**config.mk**
```make
export PLATFORM = asap7
export DESIGN_NAME = trimdac_bank
export DESIGN_NICKNAME = d
export VERILOG_FILES = /design/src/rtl/trimdac_bank.sv
export SDC_FILE = /design/constraint.sdc
export NUM_CORES = 1
export LEC_CHECK = 0
export BUFFER_PORTS_ARGS = -buffer_cell BUFx4_ASAP7_75t_R
export CAP_MARGIN = 20
export CORE_MARGIN = 2
export CORE_UTILIZATION = 40
export CORNER = BC
export DETAILED_ROUTE_END_ITERATION = 8
export PLACE_DENSITY = 0.67
export SYNTH_ARGS = -nofsm -noshare
export SYNTH_HDL_FRONTEND = slang
export SYNTH_SLANG_ARGS = --single-unit
```
**constraint.sdc**
```tcl
# times in ps, capacitances in fF
create_clock -name clk -period 384 [get_ports clk]
set_input_delay 76.8 -clock clk [delete_from_list [all_inputs] [get_ports clk]]
set_output_delay 76.8 -clock clk [all_outputs]
set_load 2 [all_outputs]
```
**src/rtl/trimdac_bank.sv**
```systemverilog
`default_nettype none
// ============================================================================
// Module  : trimdac_bank
// Brief   : Shadow-register bank that rewrites dirty channels of an
//           AD8804-class serial TrimDAC in round-robin order over a CS-framed
//           3-wire link.
// Revision: 1.0 - initial release
// ============================================================================
module trimdac_bank #(
    parameter int                 NUM_CH    = 12,
    parameter int                 ADDR_W    = 4,
    parameter int                 DATA_W    = 8,
    parameter logic [DATA_W-1:0]  RESET_VAL = 8'h80,
    parameter int                 CLK_DIV   = 3,
    parameter int                 CSS_CYC   = 2,
    parameter int                 CSH_CYC   = 4,
    parameter int                 CSW_CYC   = 2
) (
    input  logic              clk,
    input  logic              rst_n,
    input  logic              wr_en,
    input  logic [ADDR_W-1:0] wr_addr,
    input  logic [DATA_W-1:0] wr_data,
    input  logic              refresh,
    input  logic [ADDR_W-1:0] rd_addr,
    output logic [DATA_W-1:0] rd_data,
    output logic              wr_err,
    output logic              busy,
    output logic              done,
    output logic [ADDR_W-1:0] done_ch,
    output logic              dac_sclk,
    output logic              dac_sdi,
    output logic              dac_cs_n
);

    localparam int              c_FRAME_W = ADDR_W + DATA_W;
    localparam logic [ADDR_W:0] c_NUM_CH  = (ADDR_W+1)'(NUM_CH);

    typedef enum logic [2:0] {
        ST_IDLE  = 3'd0,
        ST_SETUP = 3'd1,
        ST_SHIFT = 3'd2,
        ST_HOLD  = 3'd3,
        ST_GAP   = 3'd4
    } state_t;

    logic [DATA_W-1:0]    r_shadow [NUM_CH];
    logic [NUM_CH-1:0]    r_dirty;
    logic [NUM_CH-1:0]    w_dirty_nxt;
    logic [ADDR_W-1:0]    r_rr;
    logic [ADDR_W-1:0]    r_ch;
    logic [ADDR_W-1:0]    w_pick_ch;
    logic [ADDR_W:0]      w_idx;
    logic                 w_pick_found;
    logic                 w_pick;
    logic                 w_wr_ok;
    logic                 w_busy_nxt;
    state_t               r_state;
    logic [7:0]           r_cnt;
    logic [7:0]           r_bit;
    logic [c_FRAME_W-1:0] r_shift;

    assign w_wr_ok = wr_en && ({1'b0, wr_addr} < c_NUM_CH);
    assign w_pick  = (r_state == ST_IDLE) && w_pick_found;
    assign rd_data = ({1'b0, rd_addr} < c_NUM_CH) ? r_shadow[rd_addr] : '0;

    // Scan from farthest to nearest so the first dirty channel after r_rr wins.
    always_comb begin
        w_pick_found = 1'b0;
        w_pick_ch    = '0;
        w_idx        = '0;
        for (int i = NUM_CH; i >= 1; i--) begin
            w_idx = {1'b0, r_rr} + (ADDR_W+1)'(i);
            if (w_idx >= c_NUM_CH) begin
                w_idx = w_idx - c_NUM_CH;
            end
            if (r_dirty[w_idx[ADDR_W-1:0]]) begin
                w_pick_found = 1'b1;
                w_pick_ch    = w_idx[ADDR_W-1:0];
            end
        end
    end

    // A set from refresh or a host write overrides the clear from a pick.
    always_comb begin
        w_dirty_nxt = r_dirty;
        if (w_pick) begin
            w_dirty_nxt[w_pick_ch] = 1'b0;
        end
        if (refresh) begin
            w_dirty_nxt = '1;
        end
        if (w_wr_ok) begin
            w_dirty_nxt[wr_addr] = 1'b1;
        end
    end

    assign w_busy_nxt = (|w_dirty_nxt) ||
                        !(((r_state == ST_IDLE) && !w_pick_found) ||
                          ((r_state == ST_GAP) && (r_cnt == 8'd0)));

    always_ff @(posedge clk or negedge rst_n) begin
        if (!rst_n) begin
            for (int i = 0; i < NUM_CH; i++) begin
                r_shadow[i] <= RESET_VAL;
            end
            r_dirty <= '1;
            wr_err  <= 1'b0;
            busy    <= 1'b1;
        end else begin
            r_dirty <= w_dirty_nxt;
            wr_err  <= wr_en && !w_wr_ok;
            busy    <= w_busy_nxt;
            if (w_wr_ok) begin
                r_shadow[wr_addr] <= wr_data;
            end
        end
    end

    always_ff @(posedge clk or negedge rst_n) begin
        if (!rst_n) begin
            r_state  <= ST_IDLE;
            r_cnt    <= '0;
            r_bit    <= '0;
            r_shift  <= '0;
            r_ch     <= '0;
            r_rr     <= ADDR_W'(NUM_CH - 1);
            dac_cs_n <= 1'b1;
            dac_sclk <= 1'b0;
            dac_sdi  <= 1'b0;
            done     <= 1'b0;
            done_ch  <= '0;
        end else begin
            done <= 1'b0;
            case (r_state)
                ST_IDLE: begin
                    if (w_pick_found) begin
                        r_shift  <= {w_pick_ch, r_shadow[w_pick_ch]};
                        dac_sdi  <= w_pick_ch[ADDR_W-1];
                        r_ch     <= w_pick_ch;
                        r_rr     <= w_pick_ch;
                        r_cnt    <= 8'(CSS_CYC - 1);
                        r_bit    <= '0;
                        dac_cs_n <= 1'b0;
                        dac_sclk <= 1'b0;
                        r_state  <= ST_SETUP;
                    end
                end
                ST_SETUP: begin
                    if (r_cnt == 8'd0) begin
                        r_cnt   <= 8'(CLK_DIV - 1);
                        r_state <= ST_SHIFT;
                    end else begin
                        r_cnt <= r_cnt - 8'd1;
                    end
                end
                ST_SHIFT: begin
                    if (r_cnt != 8'd0) begin
                        r_cnt <= r_cnt - 8'd1;
                    end else if (!dac_sclk) begin
                        dac_sclk <= 1'b1;
                        r_cnt    <= 8'(CLK_DIV - 1);
                    end else begin
                        dac_sclk <= 1'b0;
                        if (r_bit == 8'(c_FRAME_W - 1)) begin
                            r_cnt   <= 8'(CSH_CYC - 1);
                            r_state <= ST_HOLD;
                        end else begin
                            // Rotate so the next bit sits at the MSB; data moves only at low-phase start.
                            r_shift <= {r_shift[c_FRAME_W-2:0], r_shift[c_FRAME_W-1]};
                            dac_sdi <= r_shift[c_FRAME_W-2];
                            r_bit   <= r_bit + 8'd1;
                            r_cnt   <= 8'(CLK_DIV - 1);
                        end
                    end
                end
                ST_HOLD: begin
                    if (r_cnt == 8'd0) begin
                        dac_cs_n <= 1'b1;
                        dac_sdi  <= 1'b0;
                        done     <= 1'b1;
                        done_ch  <= r_ch;
                        r_cnt    <= 8'(CSW_CYC - 1);
                        r_state  <= ST_GAP;
                    end else begin
                        r_cnt <= r_cnt - 8'd1;
                    end
                end
                ST_GAP: begin
                    if (r_cnt == 8'd0) begin
                        r_state <= ST_IDLE;
                    end else begin
                        r_cnt <= r_cnt - 8'd1;
                    end
                end
                default: begin
                    r_state <= ST_IDLE;
                end
            endcase
        end
    end

endmodule
`default_nettype wire

```
Word level (Yosys, flattened, before mapping) --
Index checks and enable logic that the tools add are counted.
Storage, ports and cells: bits in registers 157, input bits 20, output and inout bits 18, word-level logic and storage cells 252
Cells by class: add/subtract/negate cells 26, order comparisons 34, equal/unequal tests 14, muxes and demuxes 117, bitwise gates (word level) 6, reduce and logical (&&, ||, !) cells 29
Operator list (count):
- $mux W8 | 15
- $bwmux W96 | 1
- $mux W4 | 24
- $mux W12 | 7
- $lt A4 B5 Y1 const B | 14
- $bmux W8 S4 | 2
- $ge A5 B4 Y1 const B | 12
- $bmux W1 S4 | 12
- $sub A4 B4 Y4 const B | 12
- $pmux W8 S5 | 1
- $mux W1 | 39
- $demux W8 S4 | 1
- $add A4 B4 Y5 const B | 5
- $pmux W12 S2 | 1
- $mux W3 | 7
- $add A4 B3 Y5 const B | 4
- $ne A2 B2 Y1 const B | 8
- $pmux W8 S2 | 1
- $ge A5 B5 Y1 const B | 3
- $not A4 Y5 | 3
- $pmux W3 S5 | 1
- $and A12 B12 Y12 | 1
- $not A12 Y12 | 1
- $or A12 B12 Y12 | 1
- other kinds (30) | 50

Longest topological paths before layout --
Gate-level depths: netlist (run 1).
depth in word-level cells 29, depth in mapped cells 17, gate-level depth less buffers 13

Worst setup path after synthesis (run 1) --
No wires, ideal clock.
path type flip-flop to flip-flop, start register r_rr[1], end register r_bit[6], setup time 14.6 ps, arrival time 397.5 ps, required time 369.4 ps, path slack -28.1 ps, cell stages (with the launch flop) 16, buffers on the path 2, clock period less this slack 412.1 ps, path through DFFASRHQNx1 -> BUFx3 -> BUFx2 -> XOR2x2 -> AND2x2 -> OAI22x1 -> OA211x2 -> NAND2x1 -> OR4x1 -> AO21x1 -> AND3x1 -> NAND2x1 -> OR5x1 -> OR3x1 -> XOR2x2 -> AND2x2
On the way: word-level cells in the longest chain between the ends 19, elaborated cells on any way between the ends 86, those cells by class add/sub (24); order compare (12); eq/ne (1); mux (48); reduce/logical (1)
RTL lines:
- from (decl) | line 50 | logic [ADDR_W-1:0] r_rr;
- from (signal assigned) | line 127 | r_rr <= ADDR_W'(NUM_CH - 1);
- from (signal assigned) | line 141 | r_rr <= w_pick_ch;
- $add A4 B4 Y5 | line 73 | w_idx = {1'b0, r_rr} + (ADDR_W+1)'(i);
- $sub A4 B4 Y4 / $ge A5 B4 Y1 (equally long branches) | line 75, 74
- $mux W4 | line 74 | if (w_idx >= c_NUM_CH) begin
- $bmux W1 S4 | line 77 | if (r_dirty[w_idx[ADDR_W-1:0]]) begin
- $mux W1 (implied by the code) | line 77
- $mux W1 (11 in a row) | line 77
- $mux W1 * | line 77
- $ne A2 B2 Y1 (no source line) *
- $reduce_and A5 Y1 (no source line) *
- to (signal assigned) | line 172 | r_bit <= r_bit + 8'd1;
- to (decl) | line 60 | logic [7:0] r_bit;
Mark *: on every way between the ends. The rest lies on a longest branch, timed or not. The select of a mux whose other input is x is not followed. A chain may end at the register's enable or synchronous reset.

Final worst setup path (run 1) --
start register r_rr[1], end register busy
On the way: word-level cells in the longest chain between the ends 29, elaborated cells on any way between the ends 114, those cells by class add/sub (24); order compare (14); mux (65); bitwise (3); reduce/logical (8)
RTL lines:
- $add A4 B4 Y5 | line 73
- $sub A4 B4 Y4 / $ge A5 B4 Y1 (equally long branches) | line 75, 74
- $mux W4 | line 74
- $bmux W1 S4 | line 77
- $mux W1 (implied by the code) | line 77
- $mux W4 (12 in a row) | line 77
- $lt A4 B5 Y1 (implied by the code) / $ge A4 B1 Y1 (equally long branches) | line 88 | w_dirty_nxt[w_pick_ch] = 1'b0;
- $logic_and A1 B1 Y1 (implied by the code) | line 88
- [4 not listed]
- $mux W12 * | line 87 | if (w_pick) begin
- $mux W12 * | line 90 | if (refresh) begin
- $or A12 B12 Y12 (no source line)
- $mux W12 * | line 93 | if (w_wr_ok) begin
- via w_dirty_nxt[2] | line 49 | logic [NUM_CH-1:0] w_dirty_nxt;
- $reduce_or A12 Y1 * | line 98 | assign w_busy_nxt = (|w_dirty_nxt) ||
- $logic_or A1 B1 Y1 * | line 98
- via w_busy_nxt | line 57 | logic w_busy_nxt;
- to (signal assigned) | line 113 | busy <= w_busy_nxt;
- to (decl) | line 28 | output logic busy,
Mark *: on every way through the listed nets, which the timed path passes. The rest lies on a longest branch. The select of a mux whose other input is x is not followed.

==> flow_metrics.env, run 1 <==
export IMPL_max_slew_margin_pct=47.9
export IMPL_required_ps=441
export IMPL_rr_worst_depth=16
export IMPL_grt_pass1_vias=12300
export IMPL_crit_slowest_cell="DFFASRHQNx1"
export IMPL_yosysSeqAreaShare_pct=35.0
export IMPL_setup_viol=12
export IMPL_grt_pass1_wl_um=7010
export IMPL_ys_seq_elements=156
export IMPL_coreArea_um2=414
export IMPL_power_total_mw=2.07
export IMPL_routed_wl_m3_um=2310
export IMPL_period_needed_ps=396
export IMPL_r2r_end="busy"
export IMPL_gp_routability_congestion=0.613
export IMPL_reg2reg_from="r_rr[1]"
export IMPL_cpPeakStageDelay_ps=46
export IMPL_cts_max_level=4
export IMPL_power_leakage_nw=126
export IMPL_first_iter_violations=408
export IMPL_final_common_cell="BUFx3"
export IMPL_synth_yosys_warnings=1
export IMPL_reg2reg_slack_ps=-12
export IMPL_die_height_um=24.5
export IMPL_hold_violations=0
export IMPL_vdd_drop_max_uv=4180
export IMPL_final_cell_mix="BUFx3 (167), DFFASRHQNx1 (156), TIEHIx1 (156)"
export IMPL_grt_max_degree=60
export IMPL_crit_fanout=6
export IMPL_clock_path_buffers=2
export IMPL_cp_arrival_ps=453
export IMPL_wl_m2_um=1710
export IMPL_syn_area_um2=169
export IMPL_fmax_mhz=2520
export IMPL_insertion_delay_ps=65
export IMPL_portBuffers=37
export IMPL_multiInputGateArea_um2=98.3
export IMPL_wl_per_cell_um=2.56
export IMPL_cp_cell_sequence="BUFx3 -> BUFx6f -> OR2x2 -> OR3x1 -> AO221x1 -> AND4x2 -> BUFx3 -> AOI211x1 -> OAI21x1 -> AO221x1 -> AO21x2 -> AO21x2 -> OA31x2 -> OR3x2 -> OR4x1 -> OR4x1"
export IMPL_clock_sinks=156
export IMPL_status="finished with violations"
export IMPL_clk_pin_slew_worst_paths_ps=14
export IMPL_route_m4_wl_um=534
export IMPL_fin_nets=1671
export IMPL_antenna_cells=0
export IMPL_ant_nets=0
export IMPL_track_usage_pct=8.98
export IMPL_critPathCapture="busy"
export IMPL_drc=0
export IMPL_cap_viol_max_count=0
export IMPL_synth_cells=1327
export IMPL_crit_start="r_rr[1]"
export IMPL_syn_area_per_cell_um2=0.127
export IMPL_critPathLaunchType="flop"
export IMPL_fin_crit_sh_pct=103
export IMPL_place_ws_ps=-13.9
export IMPL_dpl_cell_area_um2=194
export IMPL_drv_slew=0
export IMPL_die_w_um=24.5
export IMPL_seq_area_um2=59.1
export IMPL_vias_per_cell=7.94
export IMPL_powerDensity_nw_per_um2=10100
export IMPL_max_slew_worst_pin_slew_ps=167
export IMPL_fillers=2093
export IMPL_cts_buffers=17
export IMPL_io_pins=38
export IMPL_finalInstanceArea_um2=205
export IMPL_hp_class="in2reg"
export IMPL_std_cell_rows=75
export IMPL_rsz0062_at_grt="yes"
export IMPL_critPathCaptureType="flop"
export IMPL_synthToLayoutAreaGrowth_pct=21.6
export IMPL_fin_worst_skew_ps=5.19
export IMPL_violations="negative setup slack"
export IMPL_start_util_pct=40.7
export IMPL_dieArea_um2=602
export IMPL_path_class="reg2reg"
export IMPL_routed_wirelength_um=4650
export IMPL_num_vias=14400
export IMPL_synth_cell_types=42
export IMPL_post_dp_hpwl_um=3390
export IMPL_layout_setup_ws_ps=-12.1
export IMPL_grt_overflow=0
export IMPL_cts_root_buf="BUFx4"
export IMPL_final_layout_size_suffix_gt1_share_pct=38.8
export IMPL_whs_ps=30.6
export IMPL_cts_tree="built"
export IMPL_postCtsHoldBufs=0
export IMPL_drt_pass1_iterations=4
-- logic make-up after synthesis --
| kind of cell | share of synthesized area, % |
|---|---|
| compound gates | 30.0 |
| xor+xnor | 1.05 |
| buf+inv | 7.50 |
| flops | 35.0 |
| other cells | 0.0259 |
| simple gates | 26.4 |
-- sequential cells by signal (all words and copies together), names as in the netlist, 3 cells and up --
signal / flops
r_cnt: 8
r_shadow: 96
r_bit: 8
r_dirty: 12
r_shift: 12
done_ch: 4
r_rr: 4
r_ch: 3
r_state: 3
-- power breakdown --
group          leakage (nW)  switching (mW)  internal (mW)  total (mW)
logic                   103           0.361          0.415       0.776
registers              18.1          0.0846          0.619       0.703
clock network          4.76           0.273          0.316       0.589
total                   126           0.718           1.35        2.07
-- worst min path at each step --
stage                           from  endpoint  slack, ps  cells after the start
final                     wr_addr[3]    wr_err         31                      2
after global placement      r_cnt[2]  r_cnt[2]         39                      1
after detailed placement    r_cnt[2]  r_cnt[2]         41                      1
after global routing      wr_addr[3]    wr_err         26                      2
after floorplan             r_cnt[2]  r_cnt[2]         37                      1
after CTS                 wr_addr[3]    wr_err         28                      2
-- cells in the mapped netlist, drive strengths merged --
master / instances / area (µm²)
OAI22: 3 / 0.437
NOR2: 55 / 4.81
AO21: 127 / 11.1
AO22: 9 / 1.18
AOI22: 6 / 0.875
XNOR2: 6 / 0.962
OA211: 104 / 12.1
AO31: 3 / 0.700
AOI221: 3 / 0.612
AND2: 89 / 7.79
OA21: 80 / 8.16
AO32: 17 / 1.98
OA33: 3 / 0.437
DFFASRHQN: 156 / 59.1
AO221: 12 / 1.75
OR4: 22 / 2.25
OA22: 3 / 0.437
AO211: 9 / 2.10
BUF: 97 / 7.44
AOI21: 18 / 2.10
INV: 118 / 5.22
OR3: 77 / 6.75
NAND3: 1 / 0.160
OR2: 32 / 2.80
XOR2: 5 / 0.802
NAND2: 155 / 13.6
OAI21: 38 / 4.43
OA31: 2 / 0.437
AND3: 40 / 3.51
AND4: 14 / 1.43
AOI211: 8 / 1.40
NOR3: 2 / 0.321
TIEHI: 1 / 0.0437
OR5: 10 / 1.17
OA222: 2 / 0.350
-- area by class of cell --
type,instances,area share [%]
inverters,118,2.56
clock buffers,20,1.95
well taps,150,2.13
flip-flops and latches,156,28.8
multi-input cells,955,47.9
clock inverters,12,0.995
repair buffers,247,12.3
tie cells,156,3.32
-- per-stage QoR --
step	utilization, %	setup TNS [ps]	std cells
detailed placement	46.7	-99.2	1748
floorplan	-	-80.0	1482
finish	49.5	-96.3	1814
global route	49.5	-181	1814
CTS	49.3	-48.9	1809
global placement	46.7	-72.4	1748
-- what timing repair did --
item                                    in CTS  in global routing
pin swaps                                   50                 33
endpoints found under the setup margin      16                 15
resized for setup                           46                 14
setup buffers                               20                  4
cloned                                       9                  1
-- per-layer routing --
metal,GRT usage (%),vias up
M7,0,-
M4,2.10,86
M1,-,5163
M2,21.6,7976
M5,1.67,2
M6,0,0
M3,18.2,1171
-- worst max-delay path: cells and delay by family (launching register included) --
kind	cells	cell delay [ps]
AO/OA/AOI/OAI	7	149
AND/OR/NAND/NOR	6	136
buffers and inverters	3	52
flip-flops	1	46
No activity file was read; power rests on OpenSTA's default activity.
==> inputs of run 2 (changes only) <==
==> config.mk (replaced) <==
export PLATFORM = asap7
export DESIGN_NAME = trimdac_bank
export DESIGN_NICKNAME = d
export VERILOG_FILES = /design/src/rtl/trimdac_bank.sv
export SDC_FILE = /design/constraint.sdc
export NUM_CORES = 1
export LEC_CHECK = 0
export CAP_MARGIN = 20
export CORE_MARGIN = 2
export CORE_UTILIZATION = 40
export CORNER = BC
export DETAILED_ROUTE_END_ITERATION = 8
export DONT_BUFFER_PORTS = 1
export PLACE_DENSITY = 0.66
export SYNTH_ARGS = -nofsm -noshare
export SYNTH_HDL_FRONTEND = slang
export SYNTH_SLANG_ARGS = --single-unit
==> flow_metrics.env, run 2 (synthesis gave the netlist of run 1 again) <==
export IMPL_route_m4_wl_um=589
export IMPL_routed_wl_m3_um=2220
export IMPL_post_route_util_pct=47.4
export IMPL_violations="max-slew violations, negative setup slack"
export IMPL_crit_fanout=5
export IMPL_largest_register="r_shadow"
export IMPL_cts_buffers=17
export IMPL_fin_nets=1588
export IMPL_die_height_um=24.5
export IMPL_path_class="reg2reg"
export IMPL_start_util_pct=40.7
export IMPL_cap_viol_max_count=0
export IMPL_vdd_drop_max_uv=3660
export IMPL_largest_register_ffs=96
export IMPL_clock_path_buffers=2
export IMPL_setup_viol=13
export IMPL_powerDensity_nw_per_um2=10100
export IMPL_max_slew_worst_pin_slew_ps=327
export IMPL_num_vias=14000
export IMPL_cpPeakStageDelay_ps=44
export IMPL_grt_pass1_vias=12000
export IMPL_cts_tree="built"
export IMPL_max_slew_margin_pct=-2.11
export IMPL_cp_arrival_ps=456
export IMPL_synthToLayoutAreaGrowth_pct=16.5
export IMPL_first_iter_violations=367
export IMPL_gp_routability_congestion=0.616
export IMPL_grt_max_degree=157
export IMPL_io_pins=38
export IMPL_std_cell_rows=75
export IMPL_routed_wirelength_um=4530
export IMPL_fmax_mhz=2510
export IMPL_fin_worst_skew_ps=8.80
export IMPL_track_usage_pct=8.72
export IMPL_whs_ps=8.27
export IMPL_fin_crit_sh_pct=104
export IMPL_hold_violations=0
export IMPL_layout_setup_ws_ps=-13.9
export IMPL_die_w_um=24.5
export IMPL_critPathCaptureType="flop"
export IMPL_crit_slowest_cell="DFFASRHQNx1"
export IMPL_placedCellCount=1686
export IMPL_cts_root_buf="BUFx4"
export IMPL_drc=0
export IMPL_hp_class="in2reg"
export IMPL_rsz0062_at_grt="yes"
export IMPL_vias_per_cell=8.08
export IMPL_wl_per_cell_um=2.62
export IMPL_period_needed_ps=398
export IMPL_clk_pin_slew_worst_paths_ps=15
export IMPL_ant_nets=0
export IMPL_critPathLaunchType="flop"
export IMPL_dieArea_um2=602
export IMPL_cp_cell_sequence="BUFx3 -> BUFx12f -> NAND2x1 -> OA211x2 -> OA33x2 -> AND2x4 -> OR4x1 -> OA222x2 -> OA222x2 -> OA21x2 -> OR5x1 -> OA21x2 -> OR3x1 -> OR3x1 -> OR4x1"
export IMPL_post_dp_hpwl_um=3260
export IMPL_power_total_mw=1.99
export IMPL_final_cell_mix="DFFASRHQNx1 (156), TIEHIx1 (156), NAND2x1 (151)"
export IMPL_insertion_delay_ps=70
export IMPL_place_ws_ps=-12.0
export IMPL_grt_pass1_wl_um=6790
export IMPL_portBuffers=0
export IMPL_finalNonFillerCells=1731
export IMPL_drt_pass1_iterations=6
export IMPL_clock_sinks=156
export IMPL_final_layout_size_suffix_gt1_share_pct=35.2
export IMPL_antenna_cells=0
export IMPL_coreArea_um2=414
export IMPL_required_ps=443
export IMPL_wl_m2_um=1630
export IMPL_cts_max_level=4
export IMPL_power_leakage_nw=117
export IMPL_status="finished with violations"
export IMPL_top_regs="r_shadow x96, r_dirty x12, r_shift x12"
export IMPL_drv_slew=15
export IMPL_grt_overflow=0
run 2: cell count changes in the layout (fill, tap and decap cells not counted), sizes merged:
cell / change
NOR2: +1
CKINVDC: +2
BUF: -86
run 2: stage by stage:
stage	setup TNS, ps	cell area (µm²)
CTS	-15.0	195
global route	-168	197
detailed placement	-97.5	188
floorplan	-80.0	177
finish	-106	197
global placement	-44.9	188
run 2: final timing paths:
check / start / end / slack, ps / cells after the start
setup / recovery: r_rr[1] / busy / -14 / 15
hold / removal: wr_addr[3] / wr_err / 8 / 1
setup reg to reg: r_rr[1] / busy / -14 / 15
hold reg to reg: r_cnt[2] / r_cnt[2] / 39 / 1
max in group asynchronous: rst_n / r_shadow[71] / 216 / 1
min in group asynchronous: rst_n / r_bit[6] / 15 / 1
run 2: worst max-delay path, delay by kind of cell, from the launching register on:
family | cells | cell delay, ps
AOI/OAI and AO/OA | 6 | 158
buffers and inverters | 2 | 34
DFF | 1 | 44
and+or+nand+nor | 7 | 149
run 2: final cells by class:
cell class                 count  area (µm²)
clock buffer                  18        3.60
clock inverter                14        2.71
fill                        2103         218
inverter                     118        5.29
multi-input combinational    956        98.1
sequential                   156        59.1
tap                          150        4.37
tie                          156        6.82
timing repair buffer         163        16.6
run 2: timing repair:
item	CTS	global route
resized for setup	21	12
pin swaps	30	14
endpoints found under the hold margin	0	21
endpoints found under the setup margin	15	16
gates cloned	3	2
setup buffers	4	2
hold buffers	0	1
run 2: per-layer routing:
metal | part of all wire [%] | up-vias | GRT usage, %
M7 | 0 | - | 0
M6 | 0.022 | 2 | 0
M5 | 2.1 | 6 | 1.57
M4 | 13 | 75 | 2.73
M3 | 49 | 1120 | 17.5
M2 | 36 | 7790 | 20.6
M1 | - | 4998 | -
run 2: power by group:
part | internal (mW) | total, mW | switching, mW
registers | 0.620 | 0.702 | 0.0825
logic | 0.374 | 0.704 | 0.331
clock network | 0.294 | 0.582 | 0.288
==> inputs of run 3 (changes only) <==
--- a/config.mk
+++ b/config.mk
@@ -12,6 +12,7 @@
 export DETAILED_ROUTE_END_ITERATION = 8
 export DONT_BUFFER_PORTS = 1
 export PLACE_DENSITY = 0.66
+export REMOVE_ABC_BUFFERS = 1
 export SYNTH_ARGS = -nofsm -noshare
 export SYNTH_HDL_FRONTEND = slang
 export SYNTH_SLANG_ARGS = --single-unit
==> flow_metrics.env, run 3 (synthesis gave the netlist of run 1 again) <==
export IMPL_ant_nets=0
export IMPL_top_regs="r_shadow x96, r_dirty x12, r_shift x12"
export IMPL_clock_path_buffers=2
export IMPL_cts_tree="built"
export IMPL_wl_per_cell_um=2.64
export IMPL_gp_routability_congestion=0.613
export IMPL_insertion_delay_ps=66
export IMPL_track_usage_pct=8.94
export IMPL_clock_sinks=156
export IMPL_seq_area_um2=59.1
export IMPL_std_cell_rows=75
export IMPL_grt_pass1_vias=12300
export IMPL_critPathCaptureType="flop"
export IMPL_largest_register_ffs=96
export IMPL_whs_ps=7.79
export IMPL_coreArea_um2=414
export IMPL_final_cell_mix="DFFASRHQNx1 (156), TIEHIx1 (156), NAND2x1 (151)"
export IMPL_max_slew_margin_pct=25.1
export IMPL_rsz0062_at_grt="yes"
export IMPL_hp_class="in2reg"
export IMPL_period_needed_ps=393
export IMPL_setup_viol=10
export IMPL_cts_root_buf="BUFx4"
export IMPL_fin_setup_tns_ps=-72.6
export IMPL_routed_wirelength_um=4630
export IMPL_cts_max_level=4
export IMPL_die_height_um=24.5
export IMPL_vias_per_cell=8.02
export IMPL_largest_register="r_shadow"
export IMPL_status="finished with violations"
export IMPL_hold_violations=0
export IMPL_crit_fanout=9
export IMPL_portBuffers=0
export IMPL_drv_slew=0
export IMPL_dieArea_um2=602
export IMPL_post_dp_hpwl_um=3350
export IMPL_drc=0
export IMPL_max_slew_worst_pin_slew_ps=240
export IMPL_vdd_drop_max_uv=3750
export IMPL_layout_setup_ws_ps=-9.23
export IMPL_cts_buffers=17
export IMPL_drt_pass1_iterations=4
export IMPL_fmax_mhz=2540
export IMPL_grt_pass1_wl_um=6950
export IMPL_fin_crit_sh_pct=102
export IMPL_powerDensity_nw_per_um2=10300
export IMPL_fillers=2095
export IMPL_final_layout_size_suffix_gt1_share_pct=36.0
export IMPL_critPathLaunchType="flop"
export IMPL_synthToLayoutAreaGrowth_pct=18.2
export IMPL_grt_max_degree=157
export IMPL_clk_pin_slew_worst_paths_ps=17
export IMPL_violations="negative setup slack"
export IMPL_power_total_mw=2.05
export IMPL_antenna_cells=0
export IMPL_multiInputGateArea_um2=97.6
export IMPL_first_iter_violations=446
export IMPL_num_vias=14100
export IMPL_path_class="reg2reg"
export IMPL_power_leakage_nw=120
export IMPL_io_pins=38
export IMPL_fin_worst_skew_ps=5.66
export IMPL_cap_viol_max_count=0
export IMPL_cp_arrival_ps=452
export IMPL_fin_nets=1612
export IMPL_required_ps=443
export IMPL_die_w_um=24.5
export IMPL_grt_overflow=0
export IMPL_start_util_pct=40.7
run 3: what timing repair did:
item | 4_1_cts | 5_1_grt
setup buffers | 12 | 4
endpoints found under the hold margin | 0 | 30
gates cloned | 5 | 2
hold buffers | 0 | 1
pin swaps | 28 | 19
endpoints found under the setup margin | 14 | 14
gates resized for setup | 35 | 12
run 3: metrics by stage:
stage | worst slack [ps] | util (%) | instances | area (µm²)
floorplan | -328 | - | 1385 | 168
global placement | -9.78 | 45.4 | 1698 | 188
detailed placement | -14.9 | 45.4 | 1698 | 188
CTS | -2.52 | 47.8 | 1747 | 198
global route | -14.4 | 48.1 | 1755 | 200
finish | -9.23 | 48.1 | 1755 | 200
run 3: final cells by class:
cell class / instances / area share, %
Multi-Input combinational cell: 955 / 48.9
Sequential cell: 156 / 29.6
Timing Repair Buffer: 188 / 9.75
Tie cell: 156 / 3.42
Inverter: 118 / 2.65
Tap cell: 150 / 2.19
Clock buffer: 20 / 2.01
Clock inverter: 12 / 1.42
run 3: final timing paths:
check,from,end,slack [ps],cells past startpoint
min in group asynchronous,rst_n,r_state[0],16,1
worst min register to register,r_cnt[2],r_cnt[2],40,1
worst min-delay path,wr_addr[3],wr_err,8,1
worst max register to register,r_rr[1],r_shift[0],-9,15
worst max-delay path,r_rr[1],r_shift[0],-9,15
max in group asynchronous,rst_n,r_shadow[95],249,1
run 3: worst max-delay path: stages (launching register included):
cell and delay, ps:
DFFASRHQNx1 44, BUFx6f 19, BUFx6f 17, OR2x2 19, OR3x1 25, AO221x1 24
AND4x2 19, OR4x1 33, AO211x2 20, AO21x1 18, AO22x2 29, BUFx6f 19
BUFx6f 19, OA211x2 25, OA21x2 17, OR4x1 26
run 3: per-layer routing:
layer  global-route usage, %  part of all wire [%]  wire length (µm)
M4                      3.06                    14               640
M7                         0                     0                 0
M3                      18.7                    50              2320
M5                      1.62                   2.3               106
M2                      20.0                    34              1560
M6                         0                     0                 0
run 3: report_power, final:
group	internal (mW)	switching, mW	leakage, nW	total, mW
sequential	0.619	0.0851	18.1	0.704
clock	0.321	0.291	4.94	0.612
combinational	0.395	0.338	96.6	0.733
